## src/rtl/uart_rx_parity.sv

```systemverilog
// UART receiver: 8 data bits LSB first, even parity, one stop bit, with a small
// receive FIFO carrying per-byte parity/framing flags and a sticky overflow flag.
//
// state     | meaning
// IDLE      | line idle, waiting for rxs=0
// START     | half a bit into the start bit, checking it is still low
// DATA      | sampling the 8 data bits, one per bit period
// PARITY    | sampling the parity bit
// STOP      | sampling the stop bit and pushing the byte
// WAIT_IDLE | stop bit was low, waiting for the line to return high
module uart_rx_parity #(
  parameter int DIV_W      = 16,
  parameter int FIFO_DEPTH = 4
) (
  input  logic             clk,
  input  logic             nreset,
  input  logic             rx,
  input  logic [DIV_W-1:0] divisor,
  output logic             out_valid,
  input  logic             out_ready,
  output logic [7:0]       out_data,
  output logic             out_parity_err,
  output logic             out_frame_err,
  output logic             overflow,
  input  logic             overflow_clr
);

  localparam int PTR_W = $clog2(FIFO_DEPTH);
  localparam int CNT_W = PTR_W + 1;
  localparam logic [DIV_W-1:0] DIV_MIN = DIV_W'(3);

  typedef enum logic [2:0] {
    IDLE, START, DATA, PARITY, STOP, WAIT_IDLE
  } state_t;

  state_t           state, state_nxt;
  logic             rx_meta, rxs;
  logic [DIV_W-1:0] div_eff, div_lat, timer;
  logic [2:0]       bit_idx;
  logic [7:0]       shreg;
  logic             par_err;
  logic             tc, start_det, sample, push, pop, accept;
  logic [9:0]       mem [FIFO_DEPTH];
  logic [9:0]       head;
  logic [PTR_W-1:0] wr_ptr, rd_ptr;
  logic [CNT_W-1:0] count;

  always_ff @(posedge clk or negedge nreset) begin
    if (!nreset) begin
      rx_meta <= 1'b1;
      rxs     <= 1'b1;
    end else begin
      rx_meta <= rx;
      rxs     <= rx_meta;
    end
  end

  assign div_eff = (divisor < DIV_MIN) ? DIV_MIN : divisor;
  assign tc      = (timer == '0);

  always_ff @(posedge clk or negedge nreset) begin
    if (!nreset) state <= IDLE;
    else         state <= state_nxt;
  end

  always_comb begin
    state_nxt = state;
    case (state)
      IDLE:      if (!rxs) state_nxt = START;
      START:     if (tc) state_nxt = rxs ? IDLE : DATA;
      DATA:      if (tc && bit_idx == 3'd7) state_nxt = PARITY;
      PARITY:    if (tc) state_nxt = STOP;
      STOP:      if (tc) state_nxt = rxs ? IDLE : WAIT_IDLE;
      WAIT_IDLE: if (rxs) state_nxt = IDLE;
      default:   state_nxt = IDLE;
    endcase
  end

  always_comb begin
    start_det = 1'b0;
    sample    = 1'b0;
    push      = 1'b0;
    case (state)
      IDLE:                start_det = !rxs;
      START, DATA, PARITY: sample = tc;
      STOP: begin
        sample = tc;
        push   = tc;
      end
      default: ;
    endcase
  end

  // Bit timer counts down to the next sample point; the first one lands mid start bit.
  always_ff @(posedge clk or negedge nreset) begin
    if (!nreset) begin
      timer   <= '0;
      div_lat <= DIV_MIN;
      bit_idx <= '0;
      shreg   <= '0;
      par_err <= 1'b0;
    end else begin
      if (start_det) begin
        div_lat <= div_eff;
        timer   <= (div_eff >> 1) - DIV_W'(1);
      end else if (sample) begin
        timer <= div_lat - DIV_W'(1);
      end else if (state != IDLE && state != WAIT_IDLE) begin
        timer <= timer - DIV_W'(1);
      end
      if (sample) begin
        case (state)
          START:   bit_idx <= '0;
          DATA: begin
            shreg   <= {rxs, shreg[7:1]};
            bit_idx <= bit_idx + 3'd1;
          end
          PARITY:  par_err <= ^{shreg, rxs};
          default: ;
        endcase
      end
    end
  end

  assign pop    = out_valid && out_ready;
  assign accept = push && ((count < CNT_W'(FIFO_DEPTH)) || pop);

  always_ff @(posedge clk) begin
    if (accept) mem[wr_ptr] <= {~rxs, par_err, shreg};
  end

  always_ff @(posedge clk or negedge nreset) begin
    if (!nreset) begin
      wr_ptr   <= '0;
      rd_ptr   <= '0;
      count    <= '0;
      overflow <= 1'b0;
    end else begin
      if (accept) wr_ptr <= wr_ptr + PTR_W'(1);
      if (pop)    rd_ptr <= rd_ptr + PTR_W'(1);
      case ({accept, pop})
        2'b10:   count <= count + CNT_W'(1);
        2'b01:   count <= count - CNT_W'(1);
        default: ;
      endcase
      // A drop in the same cycle as a clear must leave the flag set.
      if (push && !accept)   overflow <= 1'b1;
      else if (overflow_clr) overflow <= 1'b0;
    end
  end

  always_comb begin
    out_valid      = (count != '0);
    head           = out_valid ? mem[rd_ptr] : '0;
    out_data       = head[7:0];
    out_parity_err = head[8];
    out_frame_err  = head[9];
  end

endmodule

```

## config.mk

```make
export PLATFORM = ihp-sg13g2
export DESIGN_NAME = uart_rx_parity
export DESIGN_NICKNAME = d
export VERILOG_FILES = /design/src/rtl/uart_rx_parity.sv
export SDC_FILE = /design/constraint.sdc
export NUM_CORES = 1
export LEC_CHECK = 0
export ABC_AREA = 1
export BUFFER_PORTS_ARGS = -buffer_cell sg13g2_buf_2
export CORE_AREA = 24 24 209 157
export CTS_CLUSTER_SIZE = 8
export DETAILED_ROUTE_END_ITERATION = 8
export DIE_AREA = 0 0 233 181
export HOLD_SLACK_MARGIN = 0.06
export PLACE_DENSITY_LB_ADDON = 0.1
export SLEW_MARGIN = 0
export SYNTH_ARGS = -nofsm -noshare
export SYNTH_HDL_FRONTEND = slang
export SYNTH_SLANG_ARGS = --single-unit
```

## constraint.sdc

```tcl
create_clock -name clk -period 2.5 [get_ports clk]
set_input_delay 0.375 -clock clk [delete_from_list [all_inputs] [get_ports clk]]
set_output_delay 0.375 -clock clk [all_outputs]
set_load 0.03 [all_outputs]
```

Word level (Yosys, flattened, before mapping)
Memory sizes are Yosys's and may differ from the RTL's.
Cells that the tools add are included.
{"block": "word_totals", "mem_bits_rw": 40, "output_inout_bits": 12, "regBits": 57, "in_bits": 21, "elab_cells": 84, "n_memories": 1}
{"block": "classes", "n_bitwise": 1, "eq_ne": 15, "muxes": 23, "order_cmp": 2, "addsub": 8, "reduce_logical": 22}
{"memory": "mem", "words": 4, "word_bits": 10, "rd": 1, "rd_clocked_by_memory_dff": 0, "wr": 1, "line": "43", "text": "logic [9:0] mem [FIFO_DEPTH];"}
{"cell": "two-way mux 16 bit", "n": 4}
{"cell": "subtractor 16 x 1 -> 16 bit (second input constant)", "n": 2}
{"cell": "two-way mux 3 bit", "n": 7}
{"cell": "one-hot mux 3 bit (6 select lines)", "n": 1}
{"cell": "logical NOT 16 bit", "n": 1}
{"cell": "less-than comparator 16 x 2 -> 1 bit (second input constant)", "n": 1}
{"cell": "subtractor 15 x 1 -> 16 bit (second input constant)", "n": 1}
{"cell": "inequality test 2 bit (second input constant)", "n": 6}
{"cell": "one-hot mux 3 bit (2 select lines)", "n": 2}
{"cell": "two-way mux 10 bit", "n": 1}
{"cell": "equality test 3 bit (second input constant)", "n": 3}
{"cell": "nonzero test 3 bit", "n": 3}
{"cell": "parity 9 bit", "n": 1}
{"cell": "two-way mux 1 bit", "n": 7}
{"cell": "adder 3 x 1 -> 3 bit (second input constant)", "n": 2}
{"cell": "equality test 3 x 2 -> 1 bit (second input constant)", "n": 2}
{"cell": "AND reduction 2 bit", "n": 3}
{"cell": "AND reduction 6 bit", "n": 1}
{"cell": "nonzero test 2 bit", "n": 3}
{"cell": "logical AND 1 bit", "n": 5}
{"cell": "adder 2 x 1 -> 2 bit (second input constant)", "n": 2}
{"cell": "OR reduction 4 bit", "n": 1}
{"cell": "equality test 3 x 1 -> 1 bit (second input constant)", "n": 1}
{"cell": "logical NOT 3 bit", "n": 1}
{"cell": "9 further kinds", "n": 10}

Longest topological paths before layout
Gate-level depths: netlist of run 1.
{"block": "logic_depth", "ltp_word": 7, "ltp_mapped": 18, "mapped_depth_nobuf": 18}

Worst setup path before layout of run 1
Ideal clock, no wire load.
{"block": "synth_timing", "path_kind": "register to register", "from": "register state[1]", "to": "register timer[14]", "slack_ps": 549, "setup_time_ps": 121, "period_less_slack_ps": 1951, "stages_incl_launch_ff": 13, "n_path_buf": 1, "t_required_ps": 2379, "t_arrival_ps": 1830, "cell_sequence": "dfrbpq_1 nor2_2 xnor2_1 nor2b_1 buf_4 a221oi_1 nand4_1 nor3_2 nand4_1 nor3_2 nand3_1 and2_1 a21oi_2"}
{"block": "synth_between", "elab_chain_cells": 5, "word_cells_on_any_way": 14, "cone_classes": "eq/ne (5); mux (4); reduce/logical (5)"}
{"item": "start, declared", "line": "36", "text": "state_t state, state_nxt;"}
{"item": "start signal, assigned", "line": "63", "text": "else state <= state_nxt;"}
{"item": "equality test 3 x 2 -> 1 bit, or another cell as far along", "line": "83", "text": "case (state)"}
{"item": "OR reduction 4 bit (no line)"}
{"item": "two-way mux 1 bit", "line": "83"}
{"item": "two-way mux 16 bit", "line": "106", "text": "end else if (sample) begin"}
{"item": "two-way mux 16 bit", "line": "103", "text": "if (start_det) begin"}
{"item": "end signal, assigned", "line": "105", "text": "timer <= (div_eff >> 1) - DIV_W'(1);"}
{"item": "end signal, assigned", "line": "107", "text": "timer <= div_lat - DIV_W'(1);"}
{"item": "end signal, assigned", "line": "109", "text": "timer <= timer - DIV_W'(1);"}
{"item": "end, declared", "line": "38", "text": "logic [DIV_W-1:0] div_eff, div_lat, timer;"}
Parallel ways exist; a longest one is shown, timed or not.
A chain may end at the register's enable or synchronous reset.

Final worst setup path of run 1
{"block": "layout_timing", "from": "register state[1]", "to": "register timer[15]"}
Same word-level chain as after synthesis.

==> results.env, run 1 <==
STATUS='finished with violations'
VIOLATIONS='fanout limit'
SYNTH_SEQ_AREA_SHARE_PCT=53.18
FINALHOLDVIOLATIONS=0
HOLD_PATH.CLASS='input port to register'
DP_SLACK_NS=0.1846
METAL4ROUTEDLENGTH_UM=112
DESIGN.DIE.AREA_SQ_UM=42170
CTS_ROOT_BUF='sg13g2_buf_8'
TIMING.CRITICAL_PATH.REQUIRED_NS=2.68
CLOCK_POWER_SHARE_PCT=26.5
CLOCK_TREE.HTREE_LEVEL_COUNT=4
FINALCRITICALPERIOD_NS=2.229
SYNTH_AREA_LEADERS='sg13g2_dfrbpq_1 (53%), sg13g2_o21ai_1 (7.9%), sg13g2_nand2_1 (7.0%)'
GLOBALROUTE.TOTALOVERFLOW=0
GRT_USAGE_PCT=5.300
FFS_LATCHES_SYNTH=97
DRV_SLEW=0
SETUP-VIOLATIONS-FINAL=0
DESIGN.PORTCOUNT=33
YOSYS_WARNINGS=1
GRT_START_MAX_NET_PINS=17
VIAS_PER_CELL=5.602
PLACEMENT_ROWS=34
TIGHTESTPINTRANSITION_NS=0.3514
GRT_SETUP_UNREPAIRED='no'
FINAL.PERIOD_UTILIZATION_PCT=89.14
INITIAL_STANDARD_CELL_UTILIZATION_OF_THE_CORE_PCT=37.62
NUMBER_OF_GLOBAL_ROUTE_VIAS_BEFORE_REPAIR=4246
SHARE_COMB_OF_TOTAL_POWER_PCT=24.9
CORE-AREA_SQ_UM=23750
CP-START-KIND='register'
DRT.ANTENNA.VIOLATING_NETS=0
SYNTHESIS.INSTANCES=592
MAX_FANOUT_VIOLATION_COUNT=1
WORST_EP_ARRIVAL_TIME_NS=2.41
CLK-INSERTION-DELAY-LATE_NS=0.30
GRT_FIRST_PASS_WIRELENGTH_MM=26.40
WORSTSETUPENDPOINTTYPE='register'
CTS_BUFFER_DEPTH=2
CTS_NUM_SINKS=97
YOSYS_MOST_USED_DFF='sg13g2_dfrbpq_1'
ROUTE.DETAILED.DRC=0
NUM_VIAS=4056
FINISH.NET_COUNT=732
MAX_CLOCK_FREQ_GHz=0.4487
PLACE_CONGESTION=0.4726
ANTENNA_CELLS_INSERTED=0
FINAL_CELL_MIX='sg13g2_dfrbpq_1 (97), sg13g2_inv_1 (89), sg13g2_nand2_1 (86)'
PWR-SHARE-SEQ_PCT=48.5
BUFFER_PORTS.INSERTED=32
CHIPWIDTH_UM=233
FINAL_LAYOUT_SIZE_SUFFIX_GT1_SHARE_PCT=9.254
YOSYSTOPAREACELLSHARE_PCT=53.18
ROUTED_METAL2_LENGTH_MM=8.169
CLK_PIN_SLEW_NS=0.03
FLOORPLAN.DIE.HEIGHT_UM=181
TIMING.MAX_SLEW.REL_SLACK_PCT=85.99
ANTENNA_FOUND_INITIAL=0
TIMING.CRITICAL_PATH.FANOUT_MAX=6
PLACED_CELLS_INCL_TAPS=685
DPL.HPWL_MM=12.31
ROUTEDWLPERCELL_UM=22.30
ROUTE.FINAL.WIRE_LENGTH_MM=16.14
LAYOUT_COMMONEST_CELL='sg13g2_dfrbpq_1'
CTS_TREE='done'
PEAKVDDDROP_uV=6881
DETAILEDROUTE.FIRSTPASSITERATIONCOUNT=4
SYN-CELL-AREA_SQ_UM=8936
P_SWITCHING_uW=1448
PATH_CLASS='register to register'
SYNTH_CELL_TYPE_COUNT=31
TAPCELL.INSERTED=0
FINAL.FILL_COUNT=1492
STATIC-LEAKAGE-POWER_uW=0.8674
AREA_GROWTH_PCT=17.97
CAP_VIOLATIONS=0
FINAL-INSTANCE-COUNT-EXCL-FILL=724
POWER_DENSITY_nW_PER_UM2=520.9
WORST_CLOCK_SKEW_NS=0.006665
SYNTHESIS.AREA_PER_INSTANCE_SQ_UM=15.09
ROUTE.METAL3.WL_MM=7.861
FINAL_WORST_PATH_SETUP_SLACK_NS=0.2715
DR.FIRST_ITER.DRC_COUNT=149
TOTALNEGATIVESETUPSLACK_NS=0
SYNTHDOMINANTAREACELLTYPE='sg13g2_dfrbpq_1'
POWER.SHARE.SWITCHING_PCT=26.37
CTS-BUFFERS-INSERTED=17
INTERNAL_POWER_uW=4043
-- state kept, by name, indices dropped and copies added (netlist names) --
signal / flops
par_err: 1
overflow: 1
shreg: 8
div_lat: 16
bit_idx: 3
state: 3
rd_ptr: 2
wr_ptr: 2
rxs: 1
timer: 16
mem: 40
rx_meta: 1
count: 3
-- final timing paths --
path | start | end | slack (ns) | cells after the start
setup reg to reg | state[1] | timer[15] | 0.27 | 16
setup / recovery | state[1] | timer[15] | 0.27 | 16
min in group asynchronous | nreset | count[0] | 0.32 | 1
hold / removal | rx | rx_meta | 0.19 | 2
max in group asynchronous | nreset | timer[15] | 1.65 | 3
hold reg to reg | rx_meta | rxs | 0.20 | 0
-- synthesized netlist by cell type (11+ instances only) --
cell type / instances
sg13g2_dfrbpq_1: 97
sg13g2_nand2_1: 86
sg13g2_o21ai_1: 78
sg13g2_inv_1: 74
sg13g2_a21oi_1: 52
sg13g2_nor2_1: 52
sg13g2_nand3_1: 25
sg13g2_buf_1: 23
sg13g2_nand2b_1: 22
sg13g2_xnor2_1: 12
sg13g2_a21o_1: 11
-- power groups by stage --
stage / Combinational, uW / Sequential, uW / Clock, uW
final: 1370 / 2670 / 1460
after global placement: 1340 / 2690 / 0
after floorplan: 1020 / 2640 / 0
after detailed placement: 1350 / 2690 / 0
after CTS: 1360 / 2670 / 1490
after global routing: 1550 / 2690 / 1550
-- stage by stage --
stage / utilization, % / hold slack (ns) / power (uW) / cell area, sq um
3_3_place_gp: 40.65 / 0.1923 / 4028 / 9654
2_1_floorplan: - / 0.1836 / 3660 / 9219
5_1_grt: 44.39 / 0.1704 / 5787 / 10540
4_1_cts: 44.15 / 0.1747 / 5519 / 10490
6_report: 44.39 / 0.1928 / 5491 / 10540
3_5_place_dp: 40.65 / 0.1908 / 4032 / 9654
-- cell type report --
type	count	area [sq um]	area share (%)
timing repair buffer	87	705.8	6.695
multi-input combinational	392	3542	33.60
tie	40	290.3	2.754
sequential	97	4752	45.08
clock buffer	17	749.3	7.108
clock inverter	15	81.65	0.7745
inverter	76	420.9	3.993
-- cell families after synthesis --
kind of cell	Yosys count	synth area share, %
multiplexers	1	0.2031
buffers and inverters	102	7.107
AND/OR/NAND/NOR	220	20.04
XOR/XNOR	19	3.086
other	1	0.08122
AO/OA/AOI/OAI	152	16.30
flip-flops	97	53.18
-- timing repair --
action / CTS / global route
setup buffers: 0 / 7
hold buffers: 0 / 0
setup endpoints to repair: 0 / 3
gates resized for setup: 0 / 3
-- routing by layer --
metal | vias up | GRT usage, % | part of all wire (%)
Metal2 | 1830 | 11.95 | 51
Metal1 | 2200 | - | -
Metal3 | 26 | 9.473 | 49
Metal5 | - | 0 | 0
Metal4 | 0 | 0 | 0.69
-- worst max-delay path: stages, from the launching register on --
cell,delay (ns)
sg13g2_dfrbpq_1,0.21
sg13g2_nor2_2,0.14
sg13g2_xnor2_1,0.16
sg13g2_nor2b_1,0.18
sg13g2_nand2_1,0.06
sg13g2_nand2_1,0.05
sg13g2_nand2_1,0.06
sg13g2_nand2_2,0.07
sg13g2_nor2_2,0.11
sg13g2_nand4_1,0.23
sg13g2_nor3_2,0.13
sg13g2_nand4_1,0.20
sg13g2_nor3_2,0.18
sg13g2_buf_1,0.12
sg13g2_nand4_1,0.09
sg13g2_nand3_1,0.07
sg13g2_nand2_1,0.04
No activity file was read; power rests on OpenSTA's default activity.
==> run 2, diff against run 1 <==
--- a/config.mk
+++ b/config.mk
@@ -7,12 +7,13 @@
 export LEC_CHECK = 0
 export ABC_AREA = 1
 export BUFFER_PORTS_ARGS = -buffer_cell sg13g2_buf_2
-export CORE_AREA = 24 24 209 157
+export CORE_AREA = 24 24 216 162
 export CTS_CLUSTER_SIZE = 8
 export DETAILED_ROUTE_END_ITERATION = 8
-export DIE_AREA = 0 0 233 181
+export DIE_AREA = 0 0 240 186
 export HOLD_SLACK_MARGIN = 0.06
 export PLACE_DENSITY_LB_ADDON = 0.1
+export REMOVE_ABC_BUFFERS = 1
 export SLEW_MARGIN = 0
 export SYNTH_ARGS = -nofsm -noshare
 export SYNTH_HDL_FRONTEND = slang
==> run 2 against run 1 <==
Compared with the run above: the run still ends with fanout limit unresolved; worst setup slack better by 0.027 ns; worst hold slack worse by 0.0042 ns; clock power hardly changed; final cell count is 0.69% lower; global-route usage is 0.068 points lower; first-iteration DRC count stayed put; register-to-register slack better by 0.03 ns; critical path depth stayed put; clock skew is 0.0043 ns higher; flip-flop and latch count stayed put; highest routed layer unchanged.
==> results.env, run 2 (synthesis gave the netlist of run 1 again) <==
TIMING.CRITICAL_PATH.REQUIRED_NS=2.68  # about the same
LARGEST_REGISTER_FFS=40  # unchanged
HOLD_PATH.CLASS='input port to register'
MAX_CLOCK_FREQ_GHz=0.4542  # +1.2%
BUFFER_PORTS.INSERTED=32  # unchanged
DRV_SLEW=0  # unchanged
DR.FIRST_ITER.DRC_COUNT=149  # unchanged
LAYOUT_COMMONEST_CELL='sg13g2_dfrbpq_1'
POST_ROUTE_UTILIZATION_PCT=41.31  # -3.1 points
WORST_PATH_LARGEST_CELL_DELAY_NS=0.21  # -0.02 ns
FINALCRITICALPERIOD_NS=2.202  # -0.02692 ns
GRT_SETUP_UNREPAIRED='no'
SETUP-VIOLATIONS-FINAL=0  # unchanged
CTS-BUFFERS-INSERTED=17  # unchanged
WORSTSETUPENDPOINTTYPE='register'
CRITICAL_PATH_BUF_INV_COUNT=0  # -1
CAP_VIOLATIONS=0  # unchanged
PLACE_CONGESTION=0.4708  # -0.38%
POST_CTS_HOLD_BUFFER_COUNT=0  # unchanged
FINALHOLDVIOLATIONS=0  # unchanged
DESIGN.PORTCOUNT=33  # unchanged
TOTALNEGATIVESETUPSLACK_NS=0  # unchanged
REG_TO_REG_SETUP_TIMING_SLACK_NS=0.30  # +0.03 ns
WORST_R2R_STARTPOINT='state[1]'
TIMING.CRITICAL_PATH.FANOUT_MAX=7  # +1
CRIT-REG2REG-CAPTURE='timer[15]'
FINAL_CELL_MIX='sg13g2_dfrbpq_1 (97), sg13g2_inv_1 (89), sg13g2_nand2_1 (86)'
WORST_R2R_PATH_DEPTH=16  # unchanged
HOLD_PATH_DEPTH=2  # unchanged
WORST_PATH_DOMINANT_CELL_FAMILY='simple AND/OR/NAND/NOR gates'
CP-START-KIND='register'
ROUTEDWLPERCELL_UM=22.83  # +2.4%
STATIC-LEAKAGE-POWER_uW=0.9768  # +13%
ROUTE.DETAILED.DRC=0  # unchanged
CTS_ROOT_BUF='sg13g2_buf_8'
FINAL.FILL_COUNT=1606  # +7.6%
CLOCK_TREE.HTREE_LEVEL_COUNT=4  # unchanged
CP_NUM_CELLS=16  # unchanged
TIMING.CRITICAL_PATH.MODE_CELL='sg13g2_nand2_1'
PLACEDINSTANCEAREA_SQ_UM=9647  # about the same
DPL.HPWL_MM=12.86  # +4.5%
CLK-INSERTION-DELAY-LATE_NS=0.30  # about the same
DRT.ANTENNA.VIOLATING_NETS=0  # unchanged
CTS_TREE='done'
GLOBALROUTE.TOTALOVERFLOW=0  # unchanged
TAPCELL.INSERTED=0  # unchanged
WORST_CLOCK_SKEW_NS=0.01098  # +0.004316 ns
GRT_START_MAX_NET_PINS=17  # unchanged
PEAKVDDDROP_uV=12430  # +81%
FLOORPLAN.DIE.HEIGHT_UM=186  # +2.8%
GRT_USAGE_PCT=5.233  # -0.068 points
FINISH.NET_COUNT=727  # -0.68%
CTS_BUFFER_DEPTH=2  # unchanged
REGMOSTFLOPS='mem'
VIAS_PER_CELL=5.620  # +0.32%
MIN_DELAY_WORST_ENDPOINT='rx_meta'
VIOLATIONS='fanout limit'
WORST_EP_ARRIVAL_TIME_NS=2.39  # -0.02 ns
FINAL.PERIOD_UTILIZATION_PCT=88.06  # -1.1 points
DETAILEDROUTE.FIRSTPASSITERATIONCOUNT=4  # unchanged
INITIAL_STANDARD_CELL_UTILIZATION_OF_THE_CORE_PCT=35.18  # -2.4 points
ANTENNA_FOUND_INITIAL=0  # unchanged
ANTENNA_CELLS_INSERTED=0  # unchanged
DESIGN_AREA_SQ_UM=10490  # -0.46%
CTS_NUM_SINKS=97  # unchanged
POWER_DENSITY_nW_PER_UM2=525.1  # +0.81%
PLACEMENT_ROWS=35  # +2.9%
ROUTE.FINAL.WIRE_LENGTH_MM=16.42  # +1.7%
CTS_POST_SETUP_BUFFERS_INSERTED=0  # unchanged
FINAL_LAYOUT_SIZE_SUFFIX_GT1_SHARE_PCT=8.762  # -0.49 points
PATH_CLASS='register to register'
TIMING.MAX_SLEW.REL_SLACK_PCT=86.89  # +0.91 points
TIMING.CRITICAL_PATH.CELLS='nor2_2 -> xnor2_1 -> nor2b_1 -> nand2_1 -> nand2_1 -> nand2_1 -> nand2_2 -> nor2_2 -> nand4_1 -> nor3_2 -> nand4_1 -> nor3_2 -> nand3_1 -> nand2_1 -> nand3_1 -> nand2_1'
AREA_GROWTH_PCT=17.42
CORE-AREA_SQ_UM=25400  # +7.0%
HOLDCRITSTARTPOINT='rx'
TOP_REGS='mem: 40 flops, div_lat: 16 flops, timer: 16 flops'
CHIPWIDTH_UM=240  # +3.0%
CLK_PIN_SLEW_NS=0.03  # about the same
STATUS='finished with violations'
NUM_VIAS=4041  # -0.37%
TIGHTESTPINTRANSITION_NS=0.3287  # -0.02273 ns
NUMBER_OF_GLOBAL_ROUTE_VIAS_BEFORE_REPAIR=4423  # +4.2%
SLOWEST_STAGE='sg13g2_dfrbpq_1'
GRT_FIRST_PASS_WIRELENGTH_MM=27.21  # +3.1%
DESIGN.DIE.AREA_SQ_UM=44640  # +5.8%
MAX_FANOUT_VIOLATION_COUNT=1  # unchanged
POST_CTS_RESIZE_COUNT=0  # unchanged
run 2: layout make-up:
type | instances | area (sq um) | area share [%]
Clock buffer | 17 | 749.3 | 7.142
Clock inverter | 15 | 81.65 | 0.7781
Inverter | 76 | 420.9 | 4.012
Multi-Input combinational cell | 392 | 3542 | 33.75
Sequential cell | 97 | 4752 | 45.29
Tie cell | 40 | 290.3 | 2.767
Timing Repair Buffer | 82 | 656.8 | 6.260
run 2: how the worst max path moves through the flow:
stage | end | from | slack (ns)
detailed placement | timer[15] | rxs | 0.24
floorplan | timer[14] | rxs | 0.31
global placement | timer[15] | divisor[11] | 0.30
global route | timer[15] | rxs | 0.06
finish | timer[15] | state[1] | 0.30
CTS | timer[15] | rxs | 0.23
run 2: metrics by stage:
stage               total power [uW]  instances  hold WS, ns  worst slack, ns
finish                          5510        719       0.1886           0.2984
global route                    5825        719       0.1738          0.06122
CTS                             5559        717       0.1676           0.2346
detailed placement              4071        685       0.2040           0.2373
global placement                4074        685       0.2059           0.2983
floorplan                       3610        605       0.1836           0.3094
run 2: report_power, final:
| part | switching (uW) | internal (uW) |
|---|---|---|
| Combinational | 859 | 516 |
| Sequential | 127 | 2540 |
| Clock | 489 | 976 |
run 2: per-layer routing:
layer | global-route usage, % | vias up | wire length (um)
Metal4 | 0 | 0 | 157
Metal5 | 0 | - | 0
Metal3 | 9.478 | 22 | 8254
Metal2 | 11.67 | 1817 | 8003
Metal1 | - | 2202 | -
run 2: worst register-to-register path: cells and delay by family, from the launching register on:
kind / cells / stage delay, ns
flip-flops: 1 / 0.21
AND/OR/NAND/NOR: 15 / 1.74
XOR/XNOR: 1 / 0.15
